`config.mk`:
```
export PLATFORM = asap7
export DESIGN_NAME = clk_div_gen_flat
export DESIGN_NICKNAME = d
export VERILOG_FILES = /design/src/rtl/clk_div_gen_if.sv /design/src/rtl/clk_div_gen.sv /design/src/flat_wrapper.sv
export SDC_FILE = /design/constraint.sdc
export NUM_CORES = 1
export LEC_CHECK = 0
export CAP_MARGIN = 15
export CORE_MARGIN = 1
export CORE_UTILIZATION = 53
export CORNER = WC
export CTS_CLUSTER_DIAMETER = 10
export DETAILED_ROUTE_END_ITERATION = 6
export DONT_BUFFER_PORTS = 1
export PLACE_DENSITY = 0.72
export SLEW_MARGIN = 20
export SYNTH_ARGS = -nofsm -noshare
export SYNTH_HDL_FRONTEND = slang
export SYNTH_SLANG_ARGS = --single-unit
export TNS_END_PERCENT = 50
```
`constraint.sdc`:
```
# times in ps, capacitances in fF
create_clock -name clk_50m -period 990 [get_ports clk_50m]
set_input_delay 49.5 -clock clk_50m [delete_from_list [all_inputs] [get_ports clk_50m]]
set_output_delay 49.5 -clock clk_50m [all_outputs]
set_load 1 [all_outputs]
```
`src/rtl/clk_div_gen_if.sv`:
```
// Control/status bundle for clk_div_gen: per-channel run enables and divisor loads in,
// divided clocks and status strobes out.
interface clk_div_gen_if #(
  parameter int NUM_CH = 2,
  parameter int CNT_W  = 8
);
  logic [NUM_CH-1:0]       ch_en;
  logic [NUM_CH*CNT_W-1:0] div_in;
  logic [NUM_CH-1:0]       div_ld;
  logic [NUM_CH-1:0]       clk_out;
  logic [NUM_CH-1:0]       ce_rise;
  logic [NUM_CH-1:0]       div_ack;
  logic [NUM_CH-1:0]       div_err;
  logic [NUM_CH-1:0]       running;

  modport master (
    output ch_en, div_in, div_ld,
    input  clk_out, ce_rise, div_ack, div_err, running
  );

  modport slave (
    input  ch_en, div_in, div_ld,
    output clk_out, ce_rise, div_ack, div_err, running
  );
endinterface

```
`src/rtl/clk_div_gen.sv`:
```
// Multi-channel clk_50m divider with glitch-free start/stop and period-boundary divisor reload.
// Optional macro CLK_DIV_ODD_DUTY50_EN adds a negedge flop per channel for exact 50% duty on odd divisors.
module clk_div_gen #(
  parameter int                      NUM_CH   = 2,
  parameter int                      CNT_W    = 8,
  parameter logic [NUM_CH*CNT_W-1:0] DIV_INIT = {8'd5, 8'd26}
) (
  input  logic         clk_50m,
  input  logic         rst_n,
  clk_div_gen_if.slave cdg_if
);

  typedef enum logic {
    ST_IDLE = 1'b0,
    ST_RUN  = 1'b1
  } state_e;

  for (genvar g = 0; g < NUM_CH; g++) begin : g_ch
    localparam logic [CNT_W-1:0] INIT_DIV = DIV_INIT[g*CNT_W +: CNT_W];

    state_e           state_q, state_d;
    logic [CNT_W-1:0] cnt_q, cnt_d;
    logic [CNT_W-1:0] cur_div_q, cur_div_d;
    logic [CNT_W-1:0] pend_div_q, pend_div_d;
    logic             pend_vld_q, pend_vld_d;
    logic             clk_q, clk_d;
    logic             ce_q, ce_d;
    logic             ack_q, ack_d;
    logic             err_q, err_d;
    logic             run_q, run_d;

    logic [CNT_W-1:0] div_in_s;
    logic [CNT_W-1:0] eff_div_s;
    logic [CNT_W-1:0] cnt_inc_s;
    logic             ld_ok_s;
    logic             eff_vld_s;
    logic             wrap_s;
    logic             apply_s;

    assign div_in_s  = cdg_if.div_in[g*CNT_W +: CNT_W];
    assign ld_ok_s   = cdg_if.div_ld[g] && (div_in_s >= CNT_W'(2));
    // A load arriving on the apply cycle wins over the registered pending value.
    assign eff_vld_s = ld_ok_s | pend_vld_q;
    assign eff_div_s = ld_ok_s ? div_in_s : pend_div_q;
    assign wrap_s    = (cnt_q == (cur_div_q - CNT_W'(1)));
    assign cnt_inc_s = cnt_q + CNT_W'(1);
    assign apply_s   = eff_vld_s && ((state_q == ST_IDLE) || wrap_s);

    // Next-state: divisor bookkeeping, then run/stop sequencing.
    always_comb begin
      state_d    = state_q;
      cnt_d      = cnt_q;
      cur_div_d  = cur_div_q;
      pend_div_d = pend_div_q;
      pend_vld_d = pend_vld_q;
      clk_d      = clk_q;
      ce_d       = 1'b0;
      ack_d      = 1'b0;
      err_d      = cdg_if.div_ld[g] & ~ld_ok_s;
      run_d      = run_q;

      if (apply_s) begin
        cur_div_d  = eff_div_s;
        pend_vld_d = 1'b0;
        ack_d      = 1'b1;
      end else if (ld_ok_s) begin
        pend_div_d = div_in_s;
        pend_vld_d = 1'b1;
      end else begin
        ack_d      = 1'b0;
      end

      case (state_q)
        ST_IDLE: begin
          if (cdg_if.ch_en[g]) begin
            state_d = ST_RUN;
            cnt_d   = {CNT_W{1'b0}};
            clk_d   = 1'b1;
            ce_d    = 1'b1;
            run_d   = 1'b1;
          end else begin
            cnt_d   = {CNT_W{1'b0}};
            clk_d   = 1'b0;
            run_d   = 1'b0;
          end
        end
        ST_RUN: begin
          if (!wrap_s) begin
            cnt_d = cnt_inc_s;
            clk_d = (cnt_inc_s < (cur_div_q >> 1));
          end else if (cdg_if.ch_en[g]) begin
            // Every legal divisor has H >= 1, so a fresh period always opens high.
            cnt_d = {CNT_W{1'b0}};
            clk_d = 1'b1;
            ce_d  = 1'b1;
          end else begin
            state_d = ST_IDLE;
            cnt_d   = {CNT_W{1'b0}};
            clk_d   = 1'b0;
            run_d   = 1'b0;
          end
        end
        default: begin
          state_d = ST_IDLE;
          cnt_d   = {CNT_W{1'b0}};
          clk_d   = 1'b0;
          run_d   = 1'b0;
        end
      endcase
    end

    // Channel state and output registers.
    always_ff @(posedge clk_50m or negedge rst_n) begin
      if (!rst_n) begin
        state_q    <= ST_IDLE;
        cnt_q      <= {CNT_W{1'b0}};
        cur_div_q  <= INIT_DIV;
        pend_div_q <= {CNT_W{1'b0}};
        pend_vld_q <= 1'b0;
        clk_q      <= 1'b0;
        ce_q       <= 1'b0;
        ack_q      <= 1'b0;
        err_q      <= 1'b0;
        run_q      <= 1'b0;
      end else begin
        state_q    <= state_d;
        cnt_q      <= cnt_d;
        cur_div_q  <= cur_div_d;
        pend_div_q <= pend_div_d;
        pend_vld_q <= pend_vld_d;
        clk_q      <= clk_d;
        ce_q       <= ce_d;
        ack_q      <= ack_d;
        err_q      <= err_d;
        run_q      <= run_d;
      end
    end

`ifdef CLK_DIV_ODD_DUTY50_EN
    logic neg_q;

    // Half-cycle delayed copy stretches the high phase by half a source cycle.
    always_ff @(negedge clk_50m or negedge rst_n) begin
      if (!rst_n) begin
        neg_q <= 1'b0;
      end else begin
        neg_q <= clk_q;
      end
    end

    assign cdg_if.clk_out[g] = clk_q | (neg_q & cur_div_q[0]);
`else
    assign cdg_if.clk_out[g] = clk_q;
`endif

    assign cdg_if.ce_rise[g] = ce_q;
    assign cdg_if.div_ack[g] = ack_q;
    assign cdg_if.div_err[g] = err_q;
    assign cdg_if.running[g] = run_q;
  end

endmodule

```
`src/flat_wrapper.sv`:
```
// flat-port wrapper written by rule: the top's interface ports become plain ports
module clk_div_gen_flat 
#(
  parameter int                      NUM_CH   = 2,
  parameter int                      CNT_W    = 8,
  parameter logic [NUM_CH*CNT_W-1:0] DIV_INIT = {8'd5, 8'd26}
)
  (clk_50m, rst_n, cdg_if_ch_en, cdg_if_div_in, cdg_if_div_ld, cdg_if_clk_out, cdg_if_ce_rise, cdg_if_div_ack, cdg_if_div_err, cdg_if_running);
  clk_div_gen_if #(.NUM_CH(NUM_CH), .CNT_W(CNT_W)) cdg_if_i ();
  input  logic clk_50m;
  input  logic rst_n;
  input wire logic [$bits(cdg_if_i.ch_en)-1:0] cdg_if_ch_en;
  input wire logic [$bits(cdg_if_i.div_in)-1:0] cdg_if_div_in;
  input wire logic [$bits(cdg_if_i.div_ld)-1:0] cdg_if_div_ld;
  output wire logic [$bits(cdg_if_i.clk_out)-1:0] cdg_if_clk_out;
  output wire logic [$bits(cdg_if_i.ce_rise)-1:0] cdg_if_ce_rise;
  output wire logic [$bits(cdg_if_i.div_ack)-1:0] cdg_if_div_ack;
  output wire logic [$bits(cdg_if_i.div_err)-1:0] cdg_if_div_err;
  output wire logic [$bits(cdg_if_i.running)-1:0] cdg_if_running;
  assign cdg_if_i.ch_en = cdg_if_ch_en;
  assign cdg_if_i.div_in = cdg_if_div_in;
  assign cdg_if_i.div_ld = cdg_if_div_ld;
  assign cdg_if_clk_out = cdg_if_i.clk_out;
  assign cdg_if_ce_rise = cdg_if_i.ce_rise;
  assign cdg_if_div_ack = cdg_if_i.div_ack;
  assign cdg_if_div_err = cdg_if_i.div_err;
  assign cdg_if_running = cdg_if_i.running;
  clk_div_gen #(.NUM_CH(NUM_CH), .CNT_W(CNT_W), .DIV_INIT(DIV_INIT)) u_core (.clk_50m(clk_50m), .rst_n(rst_n), .cdg_if(cdg_if_i));
endmodule
```
==> results of run 1 <==
-- metal layers --
metal  up-vias  share of wire  GRT usage
M7           -              0          0
M6           0              0          0
M5           0          0.022     0.0268
M4          25           0.11     0.0210
M3         265           0.45      0.150
M2        2203           0.42      0.220
M1        1531              -          -
-- through the flow --
step	setup slack, ps	hold slack, ps
2_1_floorplan	489	6.66
3_3_place_gp	450	17.9
3_5_place_dp	441	15.5
4_1_cts	420	1.85
5_1_grt	399	0.510
6_report	418	8.76
-- registers in the layout (all words and copies together) (netlist names) --
signal                  flops
u_core.g_ch.pend_vld_q      2
u_core.g_ch.ce_q            2
u_core.g_ch.cnt_q          16
u_core.g_ch.pend_div_q     16
u_core.g_ch.ack_q           2
u_core.g_ch.err_q           2
u_core.g_ch.cur_div_q      16
u_core.g_ch.state_q         2
u_core.g_ch.run_q           2
u_core.g_ch.clk_q           2
-- cell type report --
type | count | area share
Tap cell | 78 | 0.0343
Timing Repair Buffer | 35 | 0.0415
Tie cell | 62 | 0.0409
Multi-Input combinational cell | 272 | 0.466
Clock inverter | 2 | 0.00242
Inverter | 59 | 0.0389
Sequential cell | 62 | 0.354
Clock buffer | 14 | 0.0215
-- timing repair --
item,4_1_cts,5_1_grt
setup buffers,0,0
hold endpoints to repair,88,4
hold buffers,33,1
-- placed cells by master, fill, tap and decap left out, types with 5 or more instances in the layout --
master | netlist | layout
DFFASRHQNx1 | 62 | 62
TIEHIx1 | 1 | 62
INVx1 | 59 | 59
NAND2x1 | 46 | 46
BUFx2 | 20 | 43
OR3x1 | 24 | 24
AND2x2 | 21 | 21
AO21x1 | 20 | 20
XNOR2x2 | 18 | 18
OR2x2 | 18 | 18
AOI22x1 | 18 | 18
OA222x2 | 16 | 16
NOR2x1 | 14 | 14
XOR2x2 | 10 | 10
OAI21x1 | 10 | 10
AND3x1 | 8 | 8
OR4x1 | 6 | 6
BUFx8 | 0 | 6
AO32x1 | 5 | 5
-- logic make-up after synthesis --
group,after synthesis,share of synthesized area
and+or+nand+nor,152,0.233
buffers and inverters,92,0.0912
AOI/OAI and AO/OA,90,0.203
DFF,62,0.392
xor gates and xnor gates,30,0.0807
other,1,0.000729
-- path summary, 6_finish.rpt --
kind                                              start                      endpoint  slack (ps)  cells past startpoint
max                         u_core.g_ch[0].cur_div_q[2]           u_core.g_ch[0].ce_q         418                      6
min                                     cdg_if_ch_en[0]          u_core.g_ch[0].clk_q           9                      3
max reg2reg                 u_core.g_ch[0].cur_div_q[2]           u_core.g_ch[0].ce_q         418                      6
min reg2reg                u_core.g_ch[1].pend_div_q[3]  u_core.g_ch[1].pend_div_q[3]          85                      1
max in group asynchronous                         rst_n       u_core.g_ch[1].cnt_q[3]         839                      6
min in group asynchronous                         rst_n   u_core.g_ch[1].cur_div_q[2]          28                      5
-- worst max-delay path, cell delays in order (launching register included) --
cell and delay (ps):
DFFASRHQNx1 129, XNOR2x2 75, OR5x1 77, AOI221x1 69, AO21x1 110, AND2x2 57
BUFx2 26
-- power breakdown --
| part | switching (mW) | total, mW | internal (mW) |
|---|---|---|---|
| logic | 0.00630 | 0.0121 | 0.00523 |
| clock network | 0.0207 | 0.0400 | 0.0192 |
| registers | 0.00122 | 0.0424 | 0.0410 |
| total | 0.0283 | 0.0945 | 0.0655 |
==> summary.md, run 1 <==
| Metric | Value |
|---|---|
| Worst Skew | 7.85 ps |
| DR WL/cell | 1.84 um |
| RSZ-0062 raised after global routing | no |
| Placed cell count | 534 |
| Worst slew pin tran | 200 ps |
| Initial Util | 0.538 |
| IO Pins | 32 |
| Cts bufs inserted | 9 |
| CTS sink count | 62 |
| Routed vias | 4024 |
| Ant. Diodes | 0 |
| HP Class | input pin to flip-flop |
| H-Tree Depth | 3 |
| IO buf count | 0 |
| Routed M2 length | 446 um |
| Synth area leader | DFFASRHQNx1 |
| Vias/cell | 6.89 |
| Post-DP Area | 62.1 um^2 |
| Asr flop ratio synth | 1.00 |
| Row count | 39 |
| Seq/Total Area, Yosys | 0.392 |
| Ranking of synthesized cells by area | DFFASRHQNx1 (39%), NAND2x1 (6.7%), XNOR2x2 (4.8%) |
| Clock tree buffer depth | 2 |
| Core box area | 111 um^2 |
| Synthesis Warnings | 1 |
| Die area | 160 um^2 |
| Clk slew on worst S/H paths | 47 ps |
| Netlist Area Pre-Place | 60.0 um^2 |
| Critical path type | flip-flop to flip-flop |
| Setup crit start kind | flip-flop |
| Area of the multi-input gates | 31.0 um^2 |
| Iteration-0 DRC Markers | 90 |
| Leakage | 742 nW |
| Share of layout cells above drive strength 1 | 0.298 |
| Max Clock Freq | 1750 MHz |
| MaxCap Viol Count | 0 |
| Status | complete, no violations |
| Most used DFF post-synth | DFFASRHQNx1 |
| Final antenna-violating net count | 0 |
| Area Growth Syn to Fin | 10.7% |
| Layout fillers | 585 |
| DPL Wire Length | 749 um |
| Worst skew pair latency | 95 ps |
| IR Drop Worst-Case VDD | 0.597 mV |
| Netlist cell types | 40 |
| Global-route wire length before repair | 1750 um |
| Most frequent cells after synthesis | DFFASRHQNx1 (62), INVx1 (59), NAND2x1 (46), OR3x1 (24), AND2x2 (21) |
| Nets | 523 |
| Pwr/cell area | 1420 nW/um^2 |
| Largest net degree at the start of global routing | 58 |
| Avg Inst Size Synth | 0.140 um^2 |
| Power Total | 0.0945 mW |
| Vias in the first global route | 3643 |
| M4 Wirelength | 119 um |
| Count leader, synth | DFFASRHQNx1 |
| Worst-path fanout max | 11 |
| Final RePlAce weighted congestion | 0.562 |
| Pre-Repair DR Iteration Count | 4 |
| # DRC | 0 |
| Design area | 66.4 um^2 |
| Hold Vio Cnt, Final | 0 |
| Final period utilization | 0.578 |
| CP Capture Type | flip-flop |
| Setup_tns | 0 ps |
| GRT Resource Usage Total | 0.0844 |
| Synth Instances | 427 |
| Die height | 12.6 um |
| WL M3 | 482 um |
| Max transition margin | 0.375 |
| Post-synth top area share | 0.392 |
| Total gr overflow | 0 |
| Post-Layout Cell Count | 584 |
| Register area | 23.5 um^2 |
| Core Util, Final | 0.596 |
| Critical Path RT | 1057 ps |
| Setup violations, final | 0 |
| CP arrival | 638 ps |
| Minimum clock period | 572 ps |
| Yosys reg bits | 62 |
| Post-Route WL | 1070 um |
| Die Width | 12.6 um |
| TritonCTS clock tree | done |
| Slew Viols, Final | 0 |
| Clk root buf | BUFx2 |
(Power assumes the default switching activity.)
==> run 2: changes to the inputs <==
ABC_AREA = 1   (was unset)
clock period = 590 ps   (was 990 ps; I/O delays follow)
==> run 2 against run 1 <==
Effect of this change:
- die area rose by 8.7%
- critical path type unchanged
- largest cell class unchanged
- critical endpoint is now u_core.g_ch[1].pend_div_q[0]
- routed wire length fell by 3.2%
- core utilization rose by 1.4 points
==> summary.md, run 2 <==
| Metric | Value |
|---|---|
| Status | complete, no violations |
| Row count | 41 (+5.1%) |
| Layout fillers | 615 (+5.1%) |
| GRT Resource Usage Total | 0.0772 (-0.00711) |
| Clk root buf | BUFx4 |
| Global-route wire length before repair | 1780 um (+1.4%) |
| Netlist cell types | 30 (-25%) |
| Vias/cell | 6.15 (-11%) |
| Core Util, Final | 0.610 (+0.0144) |
| HP Class | input pin to flip-flop |
| Leakage | 811 nW (+9.3%) |
| Setup_tns | 0 ps (unchanged) |
| Die Width | 13.2 um (+4.3%) |
| CP arrival | 600 ps (-39 ps) |
| Most frequent cells after synthesis | INVx1 (69), DFFASRHQNx1 (62), NOR2x1 (62), OAI21x1 (50), NAND2x1 (46) |
| Regs by FF count | u_core.g_ch.cnt_q (16), u_core.g_ch.cur_div_q (16), u_core.g_ch.pend_div_q (16) |
| Yosys reg bits | 62 (unchanged) |
| Clk slew on worst S/H paths | 32 ps (-15 ps) |
| Count leader, synth | INVx1 |
| Asr flop ratio synth | 1.00 (unchanged) |
| Synth Instances | 483 (+13%) |
| Vias in the first global route | 3913 (+7.4%) |
| Post-synth top area share | 0.355 (-0.0369) |
| Final period utilization | 0.915 (+0.338) |
| Critical Path RT | 650 ps (-407 ps) |
| H-Tree Depth | 3 (unchanged) |
| Die height | 13.2 um (+4.3%) |
| CTS sink count | 62 (unchanged) |
| DPL Wire Length | 744 um (-0.71%) |
| Worst Setup SP | u_core.g_ch[1].cur_div_q[2] |
| Worst skew pair latency | 90 ps (-4 ps) |
| Worst Setup EP | u_core.g_ch[1].pend_div_q[0] |
| Nets | 607 (+16%) |
| Hold Vio Cnt, Final | 0 (unchanged) |
| Ant. Diodes | 0 (unchanged) |
| Reg2reg end | u_core.g_ch[1].pend_div_q[0] |
| TritonCTS clock tree | done |
| Die area | 174 um^2 (+8.7%) |
| Worst Skew | 6.08 ps (-1.76 ps) |
| Reg2reg setup slack | 50 ps (-368 ps) |
| CP Capture Type | flip-flop |
| IO buf count | 0 (unchanged) |
| Clock tree buffer depth | 2 (unchanged) |
| Initial Util | 0.538 (-0.000541) |
| FF-to-FF Start | u_core.g_ch[1].cur_div_q[2] |
| Most frequent cells in the layout | INVx1 (69), NOR2x1 (62), DFFASRHQNx1 (62), TIEHIx1 (62), BUFx2 (57) |
| Post-Route WL | 1040 um (-3.2%) |
| WL M3 | 490 um (+1.7%) |
| DR WL/cell | 1.55 um (-16%) |
| Iteration-0 DRC Markers | 54 (-40%) |
| Area Growth Syn to Fin | 13.5% |
| Placed cell count | 609 (+14%) |
| Logic depth of the worst register-to-register path | 10 (+4) |
| Routed vias | 4128 (+2.6%) |
| Worst-path fanout max | 18 (+7) |
| M4 Wirelength | 77 um (-35%) |
| RSZ-0062 raised after global routing | no |
| Pwr/cell area | 2220 nW/um^2 (+56%) |
| Setup crit start kind | flip-flop |
| Setup violations, final | 0 (unchanged) |
| Slew Viols, Final | 0 (unchanged) |
| Final antenna-violating net count | 0 (unchanged) |
| IO Pins | 32 (unchanged) |
| Final RePlAce weighted congestion | 0.535 (-4.8%) |
| Commonest non-fill, non-tap cell in the layout | INVx1 |
| Cts bufs inserted | 9 (unchanged) |
| Max Clock Freq | 1850 MHz (+5.9%) |
| Share of layout cells above drive strength 1 | 0.246 (-0.0522) |
| Worst slew pin tran | 166 ps (-34.3 ps) |
| Ranking of synthesized cells by area | DFFASRHQNx1 (36%), NAND3x1 (9.2%), OAI21x1 (8.8%) |
| Netlist Area Pre-Place | 66.2 um^2 (+10%) |
| Avg Inst Size Synth | 0.137 um^2 (-2.4%) |
| Core box area | 123 um^2 (+10%) |
| Critical path type | flip-flop to flip-flop |
| MaxCap Viol Count | 0 (unchanged) |
| Max transition margin | 0.482 (+0.107) |
| Synthesis Warnings | 1 (unchanged) |
| Highest metal used | M5 |
| Seq/Total Area, Yosys | 0.355 (-0.0369) |
| Routed M2 length | 442 um (-0.90%) |
| Total gr overflow | 0 (unchanged) |
| Most used DFF post-synth | DFFASRHQNx1 |
| Minimum clock period | 540 ps (-31.8 ps) |
| # DRC | 0 (unchanged) |
| Post-Layout Cell Count | 671 (+15%) |
| IR Drop Worst-Case VDD | 1.58 mV (+170%) |
| Largest net degree at the start of global routing | 60 (+3.4%) |
| Synth area leader | DFFASRHQNx1 |
| Pre-Repair DR Iteration Count | 3 (-1) |
[run 2: cell types whose count changed in the layout (fill, tap and decap cells not counted), moves of 17 or more]
cell	delta
NAND3x1	+37
NOR2x1	+48
OAI21x1	+40
OR2x2	-17
OR3x1	-21
[run 2: cells by family after synthesis]
| group | count (synthesis) | share of synthesized area |
|---|---|---|
| xor gates and xnor gates | 20 | 0.0485 |
| adders and majority gates | 1 | 0.00198 |
| other | 1 | 0.000661 |
| AOI/OAI and AO/OA | 101 | 0.173 |
| DFF | 62 | 0.355 |
| and+or+nand+nor | 195 | 0.329 |
| buffers and inverters | 103 | 0.0923 |
[run 2: report_power, final]
group / switching, mW / internal [mW]
Clock: 0.0359 / 0.0384
Sequential: 0.00171 / 0.0675
Combinational: 0.0132 / 0.00890
[run 2: routing by layer]
metal,GRT usage,up-vias
M7,0,-
M6,0,0
M5,0.0273,0
M4,0.0202,22
M3,0.142,161
M2,0.192,2293
M1,-,1652
[run 2: per-stage QoR]
stage | hold WS, ps | cell area (um^2) | power (mW) | worst slack [ps]
after CTS | 0.136 | 74.4 | 0.166 | 50.9
after detailed placement | -1.18 | 69.8 | 0.0874 | 54.3
after global routing | -0.0564 | 75.1 | 0.172 | 29.1
final | 3.41 | 75.1 | 0.166 | 50.0
after global placement | -1.05 | 69.8 | 0.0871 | 57.2
after floorplan | -13.3 | 68.9 | 0.0867 | 56.0
[run 2: cell type report]
cell class	count	area [um^2]	share of cell area
inverters	69	3.02	0.0402
tie cells	62	2.71	0.0361
clock inverters	2	0.175	0.00233
multi-input cells	317	36.5	0.487
flip-flops and latches	62	23.5	0.313
well taps	82	2.39	0.0318
clock buffers	13	1.55	0.0206
repair buffers	64	5.22	0.0695
[run 2: how the worst min path moves through the flow]
stage                           start                            to  slack [ps]  depth (start not counted)
CTS                 cdg_if_div_in[15]  u_core.g_ch[1].pend_div_q[7]         0.1                          4
global placement                rst_n   u_core.g_ch[1].cur_div_q[0]          -1                          0
finish               cdg_if_div_in[5]  u_core.g_ch[0].pend_div_q[5]           3                          4
global route         cdg_if_div_in[5]  u_core.g_ch[0].pend_div_q[5]       -0.06                          4
detailed placement              rst_n   u_core.g_ch[1].cur_div_q[0]          -1                          0
floorplan                       rst_n   u_core.g_ch[0].cur_div_q[1]         -13                          0
[run 2: worst max-delay path, stage by stage, from the launching register on]
cell         delay, ps
DFFASRHQNx1        138
NAND2x2             48
NOR2x2              30
XOR2x2              54
XOR2x2              45
NAND2x1             24
NOR2x1              19
AOI21x1             36
BUFx6f              54
OAI21x1             29
NAND2x2             25
[run 2: timing repair]
item,in CTS,in global routing
hold buffers,37,10
endpoints found under the hold margin,104,9
setup buffers,0,0
==> run 3: changes to the inputs <==
CORE_UTILIZATION = 58   (was 53)
PLACE_DENSITY = 0.8   (was 0.72)
clock period = 490 ps   (was 590 ps; I/O delays follow)
==> run 3 against run 2 <==
Effect of this change:
- power rose by 23%
- register-to-register slack got worse by 58 ps
- clock skew fell by 0.30 ps
- the flow now finishes with violations (setup timing)
- maximum frequency rose by 8.4%
- die area fell by 7.3%
- final area rose by 5.8%
==> summary.md, run 3 (synthesized netlist as in run 2, its figures left out) <==
| Metric | Value |
|---|---|
| Die area | 161 um^2 (-7.3%) |
| DR WL/cell | 1.53 um (-1.2%) |
| GRT Resource Usage Total | 0.0863 (+0.00905) |
| Pre-Repair DR Iteration Count | 4 (+1) |
| Reg2reg end | u_core.g_ch[0].ce_q |
| Final RePlAce weighted congestion | 0.561 (+4.8%) |
| Most frequent cells in the layout | BUFx2 (81), INVx1 (67), NOR2x1 (62), DFFASRHQNx1 (62), TIEHIx1 (62) |
| RSZ-0062 raised after global routing | yes |
| Critical path type | flip-flop to flip-flop |
| Die height | 12.7 um (-3.7%) |
| Post-DP Area | 71.9 um^2 (+3.1%) |
| Critical Path RT | 552 ps (-97 ps) |
| Post-Route WL | 1080 um (+4.4%) |
| Final WS setup | -7.95 ps (-58.0 ps) |
| HP Class | input pin to flip-flop |
| Area Growth Syn to Fin | 20.0% |
| CP max stage delay | 102 ps (-36 ps) |
| IO Pins | 32 (unchanged) |
| CP arrival | 560 ps (-39 ps) |
| Iteration-0 DRC Markers | 116 (+110%) |
| Clk root buf | BUFx4 |
| DPL Wire Length | 778 um (+4.6%) |
| Final antenna-violating net count | 0 (unchanged) |
| Power Total | 0.205 mW (+23%) |
| # DRC | 0 (unchanged) |
| Nets | 648 (+6.8%) |
| Ant. Diodes | 0 (unchanged) |
| Logic depth of the worst register-to-register path | 12 (+2) |
| Worst-path fanout max | 7 (-11) |
| Clk slew on worst S/H paths | 34 ps (+2 ps) |
| Worst Skew | 5.79 ps (-0.295 ps) |
| TritonCTS clock tree | done |
| Die Width | 12.7 um (-3.7%) |
| Row count | 39 (-4.9%) |
| Commonest non-fill, non-tap cell in the layout | BUFx2 |
| Clock tree buffer depth | 2 (unchanged) |
| Cts bufs inserted | 9 (unchanged) |
| Vias in the first global route | 4079 (+4.2%) |
| Reg2reg setup slack | -8 ps (-58 ps) |
| Largest net degree at the start of global routing | 63 (+5.0%) |
| CTS sink count | 62 (unchanged) |
| Final period utilization | 1.02 (+0.101) |
| Max Clock Freq | 2010 MHz (+8.4%) |
| H-Tree Depth | 3 (unchanged) |
| Worst slew pin tran | 166 ps (+0.516 ps) |
| Worst Setup SP | u_core.g_ch[0].cur_div_q[1] |
| Total gr overflow | 0 (unchanged) |
| Worst Setup EP | u_core.g_ch[0].ce_q |
| Max transition margin | 0.481 (-0.00161) |
| Worst skew pair latency | 91 ps (about the same) |
| Share of layout cells above drive strength 1 | 0.309 (+0.0629) |
| CP Capture Type | flip-flop |
| Status | finished, violations left |
| Setup violations, final | 20 (+20) |
| Pwr/cell area | 2580 nW/um^2 (+16%) |
| Routed vias | 4377 (+6.0%) |
| Most frequent CP cell | BUFx3 |
| IR Drop Worst-Case VDD | 1.35 mV (-15%) |
| Slew Viols, Final | 0 (unchanged) |
| Core box area | 112 um^2 (-9.0%) |
| Minimum clock period | 498 ps (-42.0 ps) |
| Setup_tns | -97.8 ps (-97.8 ps) |
| Initial Util | 0.591 (+0.0534) |
| FF-to-FF Start | u_core.g_ch[0].cur_div_q[1] |
| Design area | 79.5 um^2 (+5.8%) |
| Hold Vio Cnt, Final | 0 (unchanged) |
| IO buf count | 0 (unchanged) |
| Critical Path, Cell by Cell | BUFx3, NAND2x2, NOR2x2, BUFx6f, AOI21x1, NOR3x1, NOR2x1, NAND3x1, OAI21x1, BUFx3, NAND2x1, INVx1 |
| MaxCap Viol Count | 0 (unchanged) |
| Leakage | 930 nW (+15%) |
| Regs by FF count | u_core.g_ch.cnt_q (16), u_core.g_ch.cur_div_q (16), u_core.g_ch.pend_div_q (16) |
| Failing checks | setup timing |
| Slowest stage cell, crit path | DFFASRHQNx1 |
| Vias/cell | 6.17 (+0.35%) |
| Setup crit start kind | flip-flop |
| Global-route wire length before repair | 1860 um (+4.5%) |
## run 3: cell count changes in the layout (fill, tap and decap cells not counted), moves of 2 or more
cell | before | now
NAND2x2 | 19 | 21
BUFx3 | 1 | 11
INVx1 | 69 | 67
BUFx2 | 57 | 81
BUFx6f | 4 | 7
NAND3x2 | 0 | 4
NAND3x1 | 38 | 34
INVx2 | 0 | 2
NAND2x1 | 46 | 44
## run 3: worst max-delay path: cells and delay by family (launching register included)
family	cells	cell delay, ps
AOI/OAI and AO/OA	2	68
buffers and inverters	4	144
DFF	1	102
and+or+nand+nor	6	153
## run 3: worst min path at each step
stage,from,end,slack (ps),cells after the start
global placement,rst_n,u_core.g_ch[1].cur_div_q[0],-6,0
floorplan,rst_n,u_core.g_ch[0].cur_div_q[1],-18,0
finish,cdg_if_div_in[5],u_core.g_ch[0].cur_div_q[5],6,4
detailed placement,rst_n,u_core.g_ch[1].cur_div_q[0],-6,0
CTS,cdg_if_div_in[8],u_core.g_ch[1].cur_div_q[0],2,4
global route,cdg_if_div_in[6],u_core.g_ch[0].cur_div_q[6],3,4
## run 3: report_power, final
group | switching [mW] | leakage, nW | internal, mW
logic | 0.0173 | 762 | 0.0116
registers | 0.00208 | 136 | 0.0813
clock network | 0.0456 | 31.0 | 0.0462
total | 0.0650 | 930 | 0.139
## run 3: area by class of cell
class / instances / area [um^2]
multi-input combinational: 317 / 37.2
fill: 560 / 32.6
sequential: 62 / 23.5
timing repair buffer: 105 / 8.94
inverter: 69 / 3.05
tie: 62 / 2.71
tap: 78 / 2.27
clock buffer: 12 / 1.47
clock inverter: 4 / 0.335
## run 3: stage by stage
| stage | std cells | setup slack, ps | util | hold slack (ps) |
|---|---|---|---|---|
| after CTS | 701 | -8.36 | 0.695 | 1.57 |
| after global placement | 632 | -2.75 | 0.642 | -6.41 |
| after detailed placement | 632 | -11.0 | 0.642 | -5.90 |
| final | 709 | -7.95 | 0.709 | 5.89 |
| after global routing | 709 | -29.9 | 0.709 | 3.05 |
| after floorplan | 544 | -40.1 | - | -18.3 |
## run 3: metal layers
metal / part of all wire / wire [um] / global-route usage
M5: 0.024 / 26 / 0.0279
M7: 0 / 0 / 0
M3: 0.49 / 535 / 0.170
M4: 0.089 / 96 / 0.0199
M2: 0.39 / 425 / 0.206
M6: 0 / 0 / 0
## run 3: what timing repair did
| action | CTS | global route |
|---|---|---|
| endpoints found under the hold margin | 104 | 0 |
| gates cloned | 1 | 3 |
| setup buffers | 2 | 5 |
| endpoints found under the setup margin | 19 | 38 |
| hold buffers | 50 | 0 |
| pin swaps | 3 | 9 |
